==> config.mk <==
export PLATFORM = asap7
export DESIGN_NAME = sort_checker_beat_cmp
export DESIGN_NICKNAME = d
export VERILOG_FILES = /design/src/rtl/sort_checker_pkg.sv /design/src/rtl/sort_checker_beat_cmp.sv
export SDC_FILE = /design/constraint.sdc
export NUM_CORES = 1
export LEC_CHECK = 0
export ABC_AREA = 1
export BUFFER_PORTS_ARGS = -buffer_cell BUFx2_ASAP7_75t_R
export CAP_MARGIN = 5
export CORE_UTILIZATION = 47
export CORNER = BC
export DETAILED_ROUTE_END_ITERATION = 12
export PLACE_DENSITY = 0.87
export SETUP_SLACK_MARGIN = 2.0
export SLEW_MARGIN = 15
export SYNTH_ARGS = -nofsm -noshare
export SYNTH_HDL_FRONTEND = slang
export SYNTH_SLANG_ARGS = --single-unit
==> constraint.sdc <==
# times in ps, capacitances in fF
create_clock -name vclk -period 200
set_input_delay 0 -clock vclk [all_inputs]
set_output_delay 0 -clock vclk [all_outputs]
set_load 10 [all_outputs]
==> src/rtl/sort_checker_pkg.sv <==
// Purpose: shared FSM encoding, default widths and beat-geometry helpers for sort_checker.
// Latency: n/a (types and constants only).
// Backpressure: n/a.
package sort_checker_pkg;

  typedef enum logic [1:0] {
    ST_IDLE = 2'd0,
    ST_RUN  = 2'd1,
    ST_DONE = 2'd2
  } state_t;

  localparam int P_LOG_DEF = 0;
  localparam int DATW_DEF  = 64;
  localparam int KEYW_DEF  = 32;
  localparam int CNTW_DEF  = 32;

  // The key is the low KEYW bits of each record.
  localparam int KEY_LSB = 0;

  function automatic int recs_per_beat(input int p_log);
    return 1 << p_log;
  endfunction

endpackage

==> src/rtl/sort_checker_beat_cmp.sv <==
// Purpose: flags an ordering violation inside one beat and against the previous beat's last key.
// Latency: combinational.
// Backpressure: none.
// Ports: keys (packed, key 0 in LSBs), prev_key, first (skip cross-beat check), viol, last_key.
module sort_checker_beat_cmp
  import sort_checker_pkg::*;
#(
  parameter int P_LOG = P_LOG_DEF,
  parameter int KEYW  = KEYW_DEF
) (
  input  logic [(KEYW<<P_LOG)-1:0] keys,
  input  logic [KEYW-1:0]          prev_key,
  input  logic                     first,
  output logic                     viol,
  output logic [KEYW-1:0]          last_key
);
  localparam int RPB = recs_per_beat(P_LOG);

  // Unsigned compares throughout; equal keys are in order.
  always_comb begin
    viol = !first && (keys[0 +: KEYW] < prev_key);
    for (int j = 1; j < RPB; j++) begin
      if (keys[j*KEYW +: KEYW] < keys[(j-1)*KEYW +: KEYW]) begin
        viol = 1'b1;
      end
    end
  end

  assign last_key = keys[(RPB-1)*KEYW +: KEYW];

endmodule

After elaboration in Yosys (flattened, before gate mapping)
Cells that the tools add are included.
W data, S select, Z words.
- $lt $le $gt $ge: 1
- reduce and logical (&&, ||, !) cells: 2
- operators by type and width (kind ; count):
    $lt A32 B32 Y1 ; 1
    $logic_and A1 B1 Y1 ; 1
    $logic_not A1 Y1 ; 1
- bits in registers: 0
- bits of input ports: 65
- output and inout port bits: 33

Depth between registers and ports, before layout
Gate-level depths: netlist of the first run.
- depth after elaboration: 2
- depth in mapped cells: 9
- gate-level depth less buffers: 9

Worst setup path after synthesis of the first run
Ideal clock, no wire load.
- path kind: input to output
- start point: input prev_key[13]
- end point: output viol
- arrival time: 100.3 ps
- required time: 200.0 ps
- slack: 99.7 ps
- stages: 8
- path buffers: 0
- path through: INVx1 > NOR2x1 > NOR2x1 > NAND3x1 > NOR2x1 > NOR2x2 > AOI21x1 > NOR2x2
- word-level cells in the longest chain between the ends: 2
- ends and longest elaborated chain (item ; line ; text):
    start: declaration ; sort_checker_beat_cmp.sv:12 ; input logic [KEYW-1:0] prev_key,
    $lt A32 B32 Y1 ; sort_checker_beat_cmp.sv:21 ; viol = !first && (keys[0 +: KEYW] < prev_key);
    $logic_and A1 B1 Y1 ; sort_checker_beat_cmp.sv:21 ;
    end: declaration ; sort_checker_beat_cmp.sv:14 ; output logic viol,
Every way passes these cells.

Worst setup path after layout of the first run
- start point: input keys[31]
- end point: output viol
- word-level cells in the longest chain between the ends: 2
- ends and longest elaborated chain (item ; line ; text):
    start: declaration ; sort_checker_beat_cmp.sv:11 ; input logic [(KEYW<<P_LOG)-1:0] keys,
    $lt A32 B32 Y1 ; sort_checker_beat_cmp.sv:21 ;
    $logic_and A1 B1 Y1 ; sort_checker_beat_cmp.sv:21 ;
Every way passes these cells.

==> qor.txt, run 1 <==
Fmax -> 7640 MHz
ranking of synthesized cells by area -> BUFx2, NAND2x1, NOR2x1
Syn-to-layout area delta -> 33.1%
first-pass GRT wire length -> 594 um
initial core utilization -> 50.0%
Yosys cell types -> 20
most frequent cells in the layout -> BUFx2, INVx1, NOR2x1, NAND2x1, AOI21x1
GRT Overall Usage -> 6.42%
Avg Vias per Cell -> 4.94
HPWL after detailed placement -> 350 um
IO Count -> 98
RSZ-0062 raised after global routing -> no
DRC viols -> 0
Clock Buffer Count -> 0
most common cell after layout, fill and taps aside -> BUFx2
fin util -> 66.5%
MaxCap Viol Count -> 0
total power -> 0.207 mW
delay of the slowest critical-path stage -> 26 ps
FF+latch area -> 0 um^2
Syn Area/Cell -> 0.0950 um^2
Mapped Cells -> 194
via count -> 1502
worst path cell trace -> BUFx2 > INVx2 > NOR2x1 > NOR3x1 > NAND2x2 > NOR2x2 > NAND2x2 > AOI21x1 > NOR2x2 > BUFx2
Critical Path End Type -> primary output
seq_cells -> 0
drt initial violations -> 3
nets -> 327
port bufs -> 98
postcts setup bufs -> 0
outcome -> completed
PD cells -> 8430 nW/um^2
Die X -> 8.26 um
ANT nets after route -> 0
wire length per cell -> 1.13 um
Post-Place Setup Slack -> 68.8 ps
core region area -> 36.9 um^2
total gr overflow -> 0
Pleak -> 15.1 nW
Seq/Total Area, Yosys -> 0%
share of cells above drive strength 1 -> 49.2%
die footprint -> 68.2 um^2
Final Wtd Congestion -> 0.508
Vert. Die Dim -> 8.26 um
warnings from Yosys -> 1
Worst-Margin Slew -> 35.7 ps
clock period minus worst slack -> 131 ps
Max IR drop VDD -> 2.23 mV
hold buffer count at cts -> 0
number of global-route vias before repair -> 1679
Slew Limit Fails -> 0
CP Data Required Time -> 200 ps
row count -> 22
Tcrit/Tclk final -> 65.4%
Top delay family on crit path -> simple AND/OR/NAND/NOR gates
biggest area consumer among synthesized cells -> BUFx2
startpoint types -> primary input
placed insts -> 304
PnR worst setup slack -> 69.2 ps
peak fanout along the critical path -> 3
crit path kind -> primary input to primary output
Post-CTS Resized -> 0
final wirelength -> 342 um
CP Data Arrival Time -> 131 ps
Setup Viol. Count Final -> 0
Net Count, Synth -> 259
Max-slew headroom -> 88.8%
total negative slack -> 0 ps
CP max-delay cell -> BUFx2
drt first pass iters -> 3
Crit path buffers/inverters -> 3
Final Non-Filler Cells -> 304
largest net degree at the start of global routing -> 5
Synth top area share -> 12.7%
Hold Violations, Final -> 0
antenna cells -> 0
Mapped Area -> 18.4 um^2
HP Class -> primary input to primary output
[where the power goes]
group          internal, mW  leakage [nW]  switching, mW
Combinational        0.0802          15.1          0.126
Clock                     0             0              0
Sequential                0             0              0
[synthesized netlist by cell type (all sizes together)]
master  instances
OAI22           1
OA21            1
INV            41
BUF            32
AND2            1
XOR2           19
AOI22           2
NOR2           33
NAND3           4
MAJ             4
NOR3            1
XNOR2           2
AOI21          12
OR2             1
NAND2          29
OAI21          11
[area by class of cell]
cell class	count	area [um^2]
Fill cell	237	12.4
Inverter	41	1.84
Multi-Input combinational cell	121	14.3
Tap cell	44	1.28
Timing Repair Buffer	98	7.14
[stage by stage]
stage	hold WS, ps	cell area (um^2)
finish	37.4	24.5
global route	38.2	24.5
CTS	37.4	24.5
floorplan	22.9	18.4
global placement	37.2	24.5
detailed placement	37.4	24.5
[cell families (layout without fill, tap and decap cells)]
group | Yosys count | count (layout) | share of synthesized area, %
simple gates | 69 | 69 | 37.9
buf+inv | 73 | 139 | 22.6
compound gates | 27 | 27 | 17.5
xor+xnor | 21 | 21 | 19.1
fa+ha+maj | 4 | 4 | 2.85
[metal layers]
| metal | wire length, um | up-vias | global-route usage [%] |
|---|---|---|---|
| M5 | 39 | 0 | 3.35 |
| M3 | 141 | 102 | 12.9 |
| M4 | 55 | 43 | 3.69 |
| M1 | - | 664 | - |
| M7 | 0 | - | 0 |
| M6 | 0 | 0 | 0 |
| M2 | 106 | 693 | 11.5 |
[path summary, 6_finish.rpt]
| path | startpoint | cells after the start | endpoint |
|---|---|---|---|
| setup / recovery | keys[31] | 10 | viol |
| hold / removal | keys[0] | 2 | last_key[0] |
(Power assumes the default switching activity.)
==> run 2, diff against run 1 <==
--- a/config.mk
+++ b/config.mk
@@ -5,13 +5,13 @@
 export SDC_FILE = /design/constraint.sdc
 export NUM_CORES = 1
 export LEC_CHECK = 0
-export ABC_AREA = 1
+export ABC_AREA = 0
 export BUFFER_PORTS_ARGS = -buffer_cell BUFx2_ASAP7_75t_R
 export CAP_MARGIN = 5
-export CORE_UTILIZATION = 47
+export CORE_UTILIZATION = 38
 export CORNER = BC
 export DETAILED_ROUTE_END_ITERATION = 12
-export PLACE_DENSITY = 0.87
+export PLACE_DENSITY = 0.8
 export SETUP_SLACK_MARGIN = 2.0
 export SLEW_MARGIN = 15
 export SYNTH_ARGS = -nofsm -noshare
==> constraint.sdc (replaced) <==
# times in ps, capacitances in fF
create_clock -name vclk -period 119
set_input_delay 0 -clock vclk [all_inputs]
set_output_delay 0 -clock vclk [all_outputs]
set_load 10 [all_outputs]
==> run 2 against run 1 <==
The flow now finishes with violations (setup timing). Synthesized cell count down 20%. Non-clock buffer count up 21. Combinational power up 62%. Total power up 62%. Worst hold slack worse by 2.6 ps. First-iteration DRC count up 67%. Worst setup slack worse by 110 ps. Cell count down 5.6%. Clock-buffer cell count unchanged. Core utilization down 2.9 points. Routed wire length up 15%. Critical path type unchanged. Largest cell class unchanged.
==> qor.txt, run 2 <==
outcome -> finished with violations
violated checks -> setup timing
hold wc startpoint -> keys[30]
Syn Area/Cell -> 0.0955 um^2
PnR worst setup slack -> -44.1 ps
most frequent cells in the layout -> BUFx2, INVx1, BUFx3
Switch Pwr -> 0.173 mW
Fmax -> 6130 MHz
startpoint types -> primary input
fin util -> 63.6%
HPWL after detailed placement -> 376 um
peak fanout along the critical path -> 3
RSZ-0062 raised after global routing -> yes
count leader, synth -> INVx1
Final Non-Filler Cells -> 287
Hold Path Stages -> 2
total gr overflow -> 0
Yosys cell types -> 30
Max-slew headroom -> 88.9%
largest net degree at the start of global routing -> 6
PD cells -> 14300 nW/um^2
via count -> 1550
Pleak -> 14.5 nW
post-route M2 wirelength -> 117 um
Switching Share -> 51.7%
Seq pwr share -> 0%
Setup Viol. Count Final -> 1
clock power share -> 0%
warnings from Yosys -> 1
Tcrit/Tclk final -> 137%
M3 routed WL -> 164 um
antenna cells -> 0
postcts setup bufs -> 0
CP Data Required Time -> 119 ps
first-pass GRT wire length -> 636 um
critical path launch point -> keys[31]
Synth top area share -> 15.7%
nets -> 310
HP Class -> primary input to primary output
IO Count -> 98
Syn-to-layout area delta -> 57.3%
core region area -> 36.9 um^2
Net Count, Synth -> 221
Die X -> 8.26 um
share of cells above drive strength 1 -> 67.1%
seq_cells -> 0
internal power -> 0.162 mW
crit path kind -> primary input to primary output
most common cell after layout, fill and taps aside -> BUFx2
Critical Path End Type -> primary output
Worst Hold Path EP -> last_key[30]
initial core utilization -> 40.4%
FF+latch area -> 0 um^2
Slew Limit Fails -> 0
die footprint -> 68.2 um^2
GRT Overall Usage -> 7.01%
row count -> 22
drt initial violations -> 5
Combinational Power Share -> 100.0%
placed insts -> 287
final wirelength -> 393 um
Avg Vias per Cell -> 5.40
number of global-route vias before repair -> 1705
Synth top cells by count -> INVx1, BUFx2, NAND2x1, XNOR2x2, XOR2x2
DRC viols -> 0
Hold Violations, Final -> 0
hold buffer count at cts -> 0
Vert. Die Dim -> 8.26 um
CP Data Arrival Time -> 163 ps
clock period minus worst slack -> 163 ps
ANT nets after route -> 0
M4 Wirelength -> 63 um
ranking of synthesized cells by area -> BUFx2, INVx1, XNOR2x2
Max IR drop VDD -> 3.26 mV
port bufs -> 98
hold_ws -> 34.8 ps
Seq/Total Area, Yosys -> 0%
Mapped Area -> 14.9 um^2
biggest area consumer among synthesized cells -> BUFx2
Mapped Cells -> 156
MaxCap Viol Count -> 0
Worst-Margin Slew -> 35.6 ps
Clock Buffer Count -> 0
wire length per cell -> 1.37 um
drt first pass iters -> 3
Final Wtd Congestion -> 0.528
==> run 2: how the worst max path moves through the flow <==
stage,end,slack (ps),depth (start not counted)
final,viol,-44,8
after global placement,viol,-55,8
after floorplan,viol,-24,6
after global routing,viol,-49,8
after CTS,viol,-45,8
after detailed placement,viol,-56,8
==> run 2: metrics by stage <==
stage                     setup TNS, ps  power, mW  setup WS (ps)  area [um^2]
final                             -44.1      0.335          -44.1         23.4
after global routing              -49.0      0.346          -49.0         23.4
after CTS                         -45.5      0.332          -45.5         23.1
after detailed placement          -56.1      0.327          -56.1         22.8
after global placement            -55.2      0.325          -55.2         22.8
after floorplan                   -24.1      0.222          -24.1         14.9
==> run 2: kinds of logic after synthesis <==
group / count (synthesis) / share of synthesized area (%)
AND/OR/NAND/NOR: 29 / 18.0
adder cells (fa/ha/maj): 5 / 4.40
XOR/XNOR: 15 / 16.1
AO/OA/AOI/OAI: 38 / 34.4
buffers and inverters: 69 / 27.0
==> run 2: layout make-up <==
class	instances	area (um^2)
fill	235	13.4
tap	44	1.28
timing repair buffer	119	9.54
inverter	37	1.69
multi-input combinational	87	10.9
==> run 2: what timing repair did <==
action,4_1_cts,5_1_grt
pin swaps,2,1
setup endpoints to repair,1,1
gates resized for setup,13,8
==> run 2: power groups by stage <==
stage | clock network, mW | registers (mW) | logic (mW)
floorplan | 0 | 0 | 0.222
global placement | 0 | 0 | 0.325
detailed placement | 0 | 0 | 0.327
CTS | 0 | 0 | 0.332
global route | 0 | 0 | 0.346
finish | 0 | 0 | 0.335
==> run 2: per-layer routing <==
layer  part of all wire (%)  track usage, %
M6                        0               0
M3                       42            14.5
M2                       30            11.2
M4                       16            4.55
M5                       12            4.19
M7                        0               0
==> run 2: critical path: stages <==
cell	delay, ps
BUFx12f	10
XNOR2x2	19
OA211x2	21
AND4x1	27
AOI211x1	13
OA211x2	27
OA211x2	27
BUFx6f	17
==> run 3, diff against run 2 <==
--- a/config.mk
+++ b/config.mk
@@ -8,10 +8,12 @@
 export ABC_AREA = 0
 export BUFFER_PORTS_ARGS = -buffer_cell BUFx2_ASAP7_75t_R
 export CAP_MARGIN = 5
-export CORE_UTILIZATION = 38
+export CELL_PAD_IN_SITES_DETAIL_PLACEMENT = 2
+export CELL_PAD_IN_SITES_GLOBAL_PLACEMENT = 2
+export CORE_UTILIZATION = 19
 export CORNER = BC
 export DETAILED_ROUTE_END_ITERATION = 12
-export PLACE_DENSITY = 0.8
+export PLACE_DENSITY_LB_ADDON = 0.1
 export SETUP_SLACK_MARGIN = 2.0
 export SLEW_MARGIN = 15
 export SYNTH_ARGS = -nofsm -noshare
==> run 3 against run 2 <==
Worst setup slack worse by 0.97 ps. Total power up 1.9%. Sequential share of layout area unchanged. Clock-buffer cell count unchanged. Worst hold slack about the same. Design area up 4.4%. The run still ends with setup timing unresolved. Non-clock buffer count up 5. Flip-flop and latch count unchanged. Critical path depth unchanged. Combinational power up 2%.
==> qor.txt, run 3 (synthesis results as in run 2) <==
Max-slew headroom -> 88.6%
DRC viols -> 0
PnR worst setup slack -> -45.0 ps
Fmax -> 6100 MHz
seq_cells -> 0
clock period minus worst slack -> 164 ps
Top delay family on crit path -> compound AO/OA/AOI/OAI gates
Syn-to-layout area delta -> 64.2%
total gr overflow -> 0
ANT nets after route -> 0
Tcrit/Tclk final -> 138%
total negative slack -> -45.0 ps
CP max-delay cell -> AND4x2
most common cell after layout, fill and taps aside -> BUFx2
wire length per cell -> 1.51 um
MaxCap Viol Count -> 0
Hold Path Stages -> 2
first-pass GRT wire length -> 773 um
Setup Viol. Count Final -> 1
Critical Path End Type -> primary output
CP Data Arrival Time -> 164 ps
FF+latch area -> 0 um^2
hold wc startpoint -> keys[31]
Vert. Die Dim -> 10.9 um
startpoint types -> primary input
drt first pass iters -> 4
post-route M2 wirelength -> 166 um
crit path kind -> primary input to primary output
Worst Hold Path EP -> last_key[31]
GRT Overall Usage -> 4.77%
fin util -> 32.2%
placed insts -> 312
outcome -> finished with violations
Clock Buffer Count -> 0
via count -> 1594
delay of the slowest critical-path stage -> 28 ps
Final Non-Filler Cells -> 312
IO Count -> 98
Max IR drop VDD -> 1.62 mV
Avg Vias per Cell -> 5.11
die footprint -> 118 um^2
nets -> 315
top sig layer -> M5
M4 Wirelength -> 38 um
port bufs -> 98
Hold Violations, Final -> 0
worst path cell trace -> BUFx2 > AND2x2 > OA222x2 > AND4x2 > AOI211x1 > OA211x2 > OA211x2 > BUFx6f
largest net degree at the start of global routing -> 6
drt initial violations -> 30
M3 routed WL -> 212 um
row count -> 32
HPWL after detailed placement -> 459 um
Crit path buffers/inverters -> 2
Worst-Margin Slew -> 36.5 ps
antenna cells -> 0
final wirelength -> 472 um
PD cells -> 13900 nW/um^2
number of global-route vias before repair -> 1782
Final Cell Area -> 24.5 um^2
Pleak -> 14.8 nW
initial core utilization -> 19.6%
violated checks -> setup timing
most frequent cells in the layout -> BUFx2, INVx1, BUFx3
RSZ-0062 raised after global routing -> yes
peak fanout along the critical path -> 3
share of cells above drive strength 1 -> 68.5%
Placed Area -> 23.9 um^2
Die X -> 10.9 um
CP Data Required Time -> 119 ps
hold buffer count at cts -> 0
HP Class -> primary input to primary output
Final Wtd Congestion -> 0.509
Slew Limit Fails -> 0
cell mode on critical path -> OA211x2
core region area -> 76.0 um^2
run 3: cell count changes in the layout (fill, tap and decap cells not counted):
cell / before / now
BUFx12f: 1 / 0
BUFx3: 22 / 26
BUFx4f: 3 / 2
BUFx6f: 3 / 6
INVx1: 36 / 34
INVx2: 0 / 2
run 3: per-stage QoR:
step / worst slack [ps] / power, mW / hold slack (ps)
global route: -48.3 / 0.355 / 35.2
finish: -45.0 / 0.341 / 34.9
global placement: -56.1 / 0.336 / 36.7
floorplan: -24.1 / 0.222 / 22.9
detailed placement: -57.0 / 0.336 / 36.7
CTS: -45.6 / 0.342 / 36.1
run 3: worst max path at each step:
stage | from | to | cells after the start
after global routing | keys[30] | viol | 8
after detailed placement | keys[23] | viol | 8
final | prev_key[23] | viol | 8
after CTS | keys[30] | viol | 8
after global placement | keys[23] | viol | 8
after floorplan | keys[28] | viol | 6
run 3: layout make-up:
type | count | area (um^2)
Tap cell | 64 | 1.87
Inverter | 37 | 1.72
Timing Repair Buffer | 124 | 9.94
Fill cell | 507 | 51.6
Multi-Input combinational cell | 87 | 10.9
run 3: layer usage:
| metal | GRT usage (%) | vias to the layer above |
|---|---|---|
| M4 | 1.34 | 54 |
| M3 | 9.95 | 104 |
| M1 | - | 681 |
| M7 | 0 | - |
| M5 | 2.85 | 0 |
| M2 | 9.05 | 755 |
| M6 | 0 | 0 |
run 3: power breakdown:
group	internal (mW)	switching, mW
clock network	0	0
logic	0.165	0.176
registers	0	0
run 3: repair_timing:
item                                    CTS  global route
setup buffers                             0             0
resized for setup                        13            10
endpoints found under the setup margin    1             1
pin swaps                                 2             0
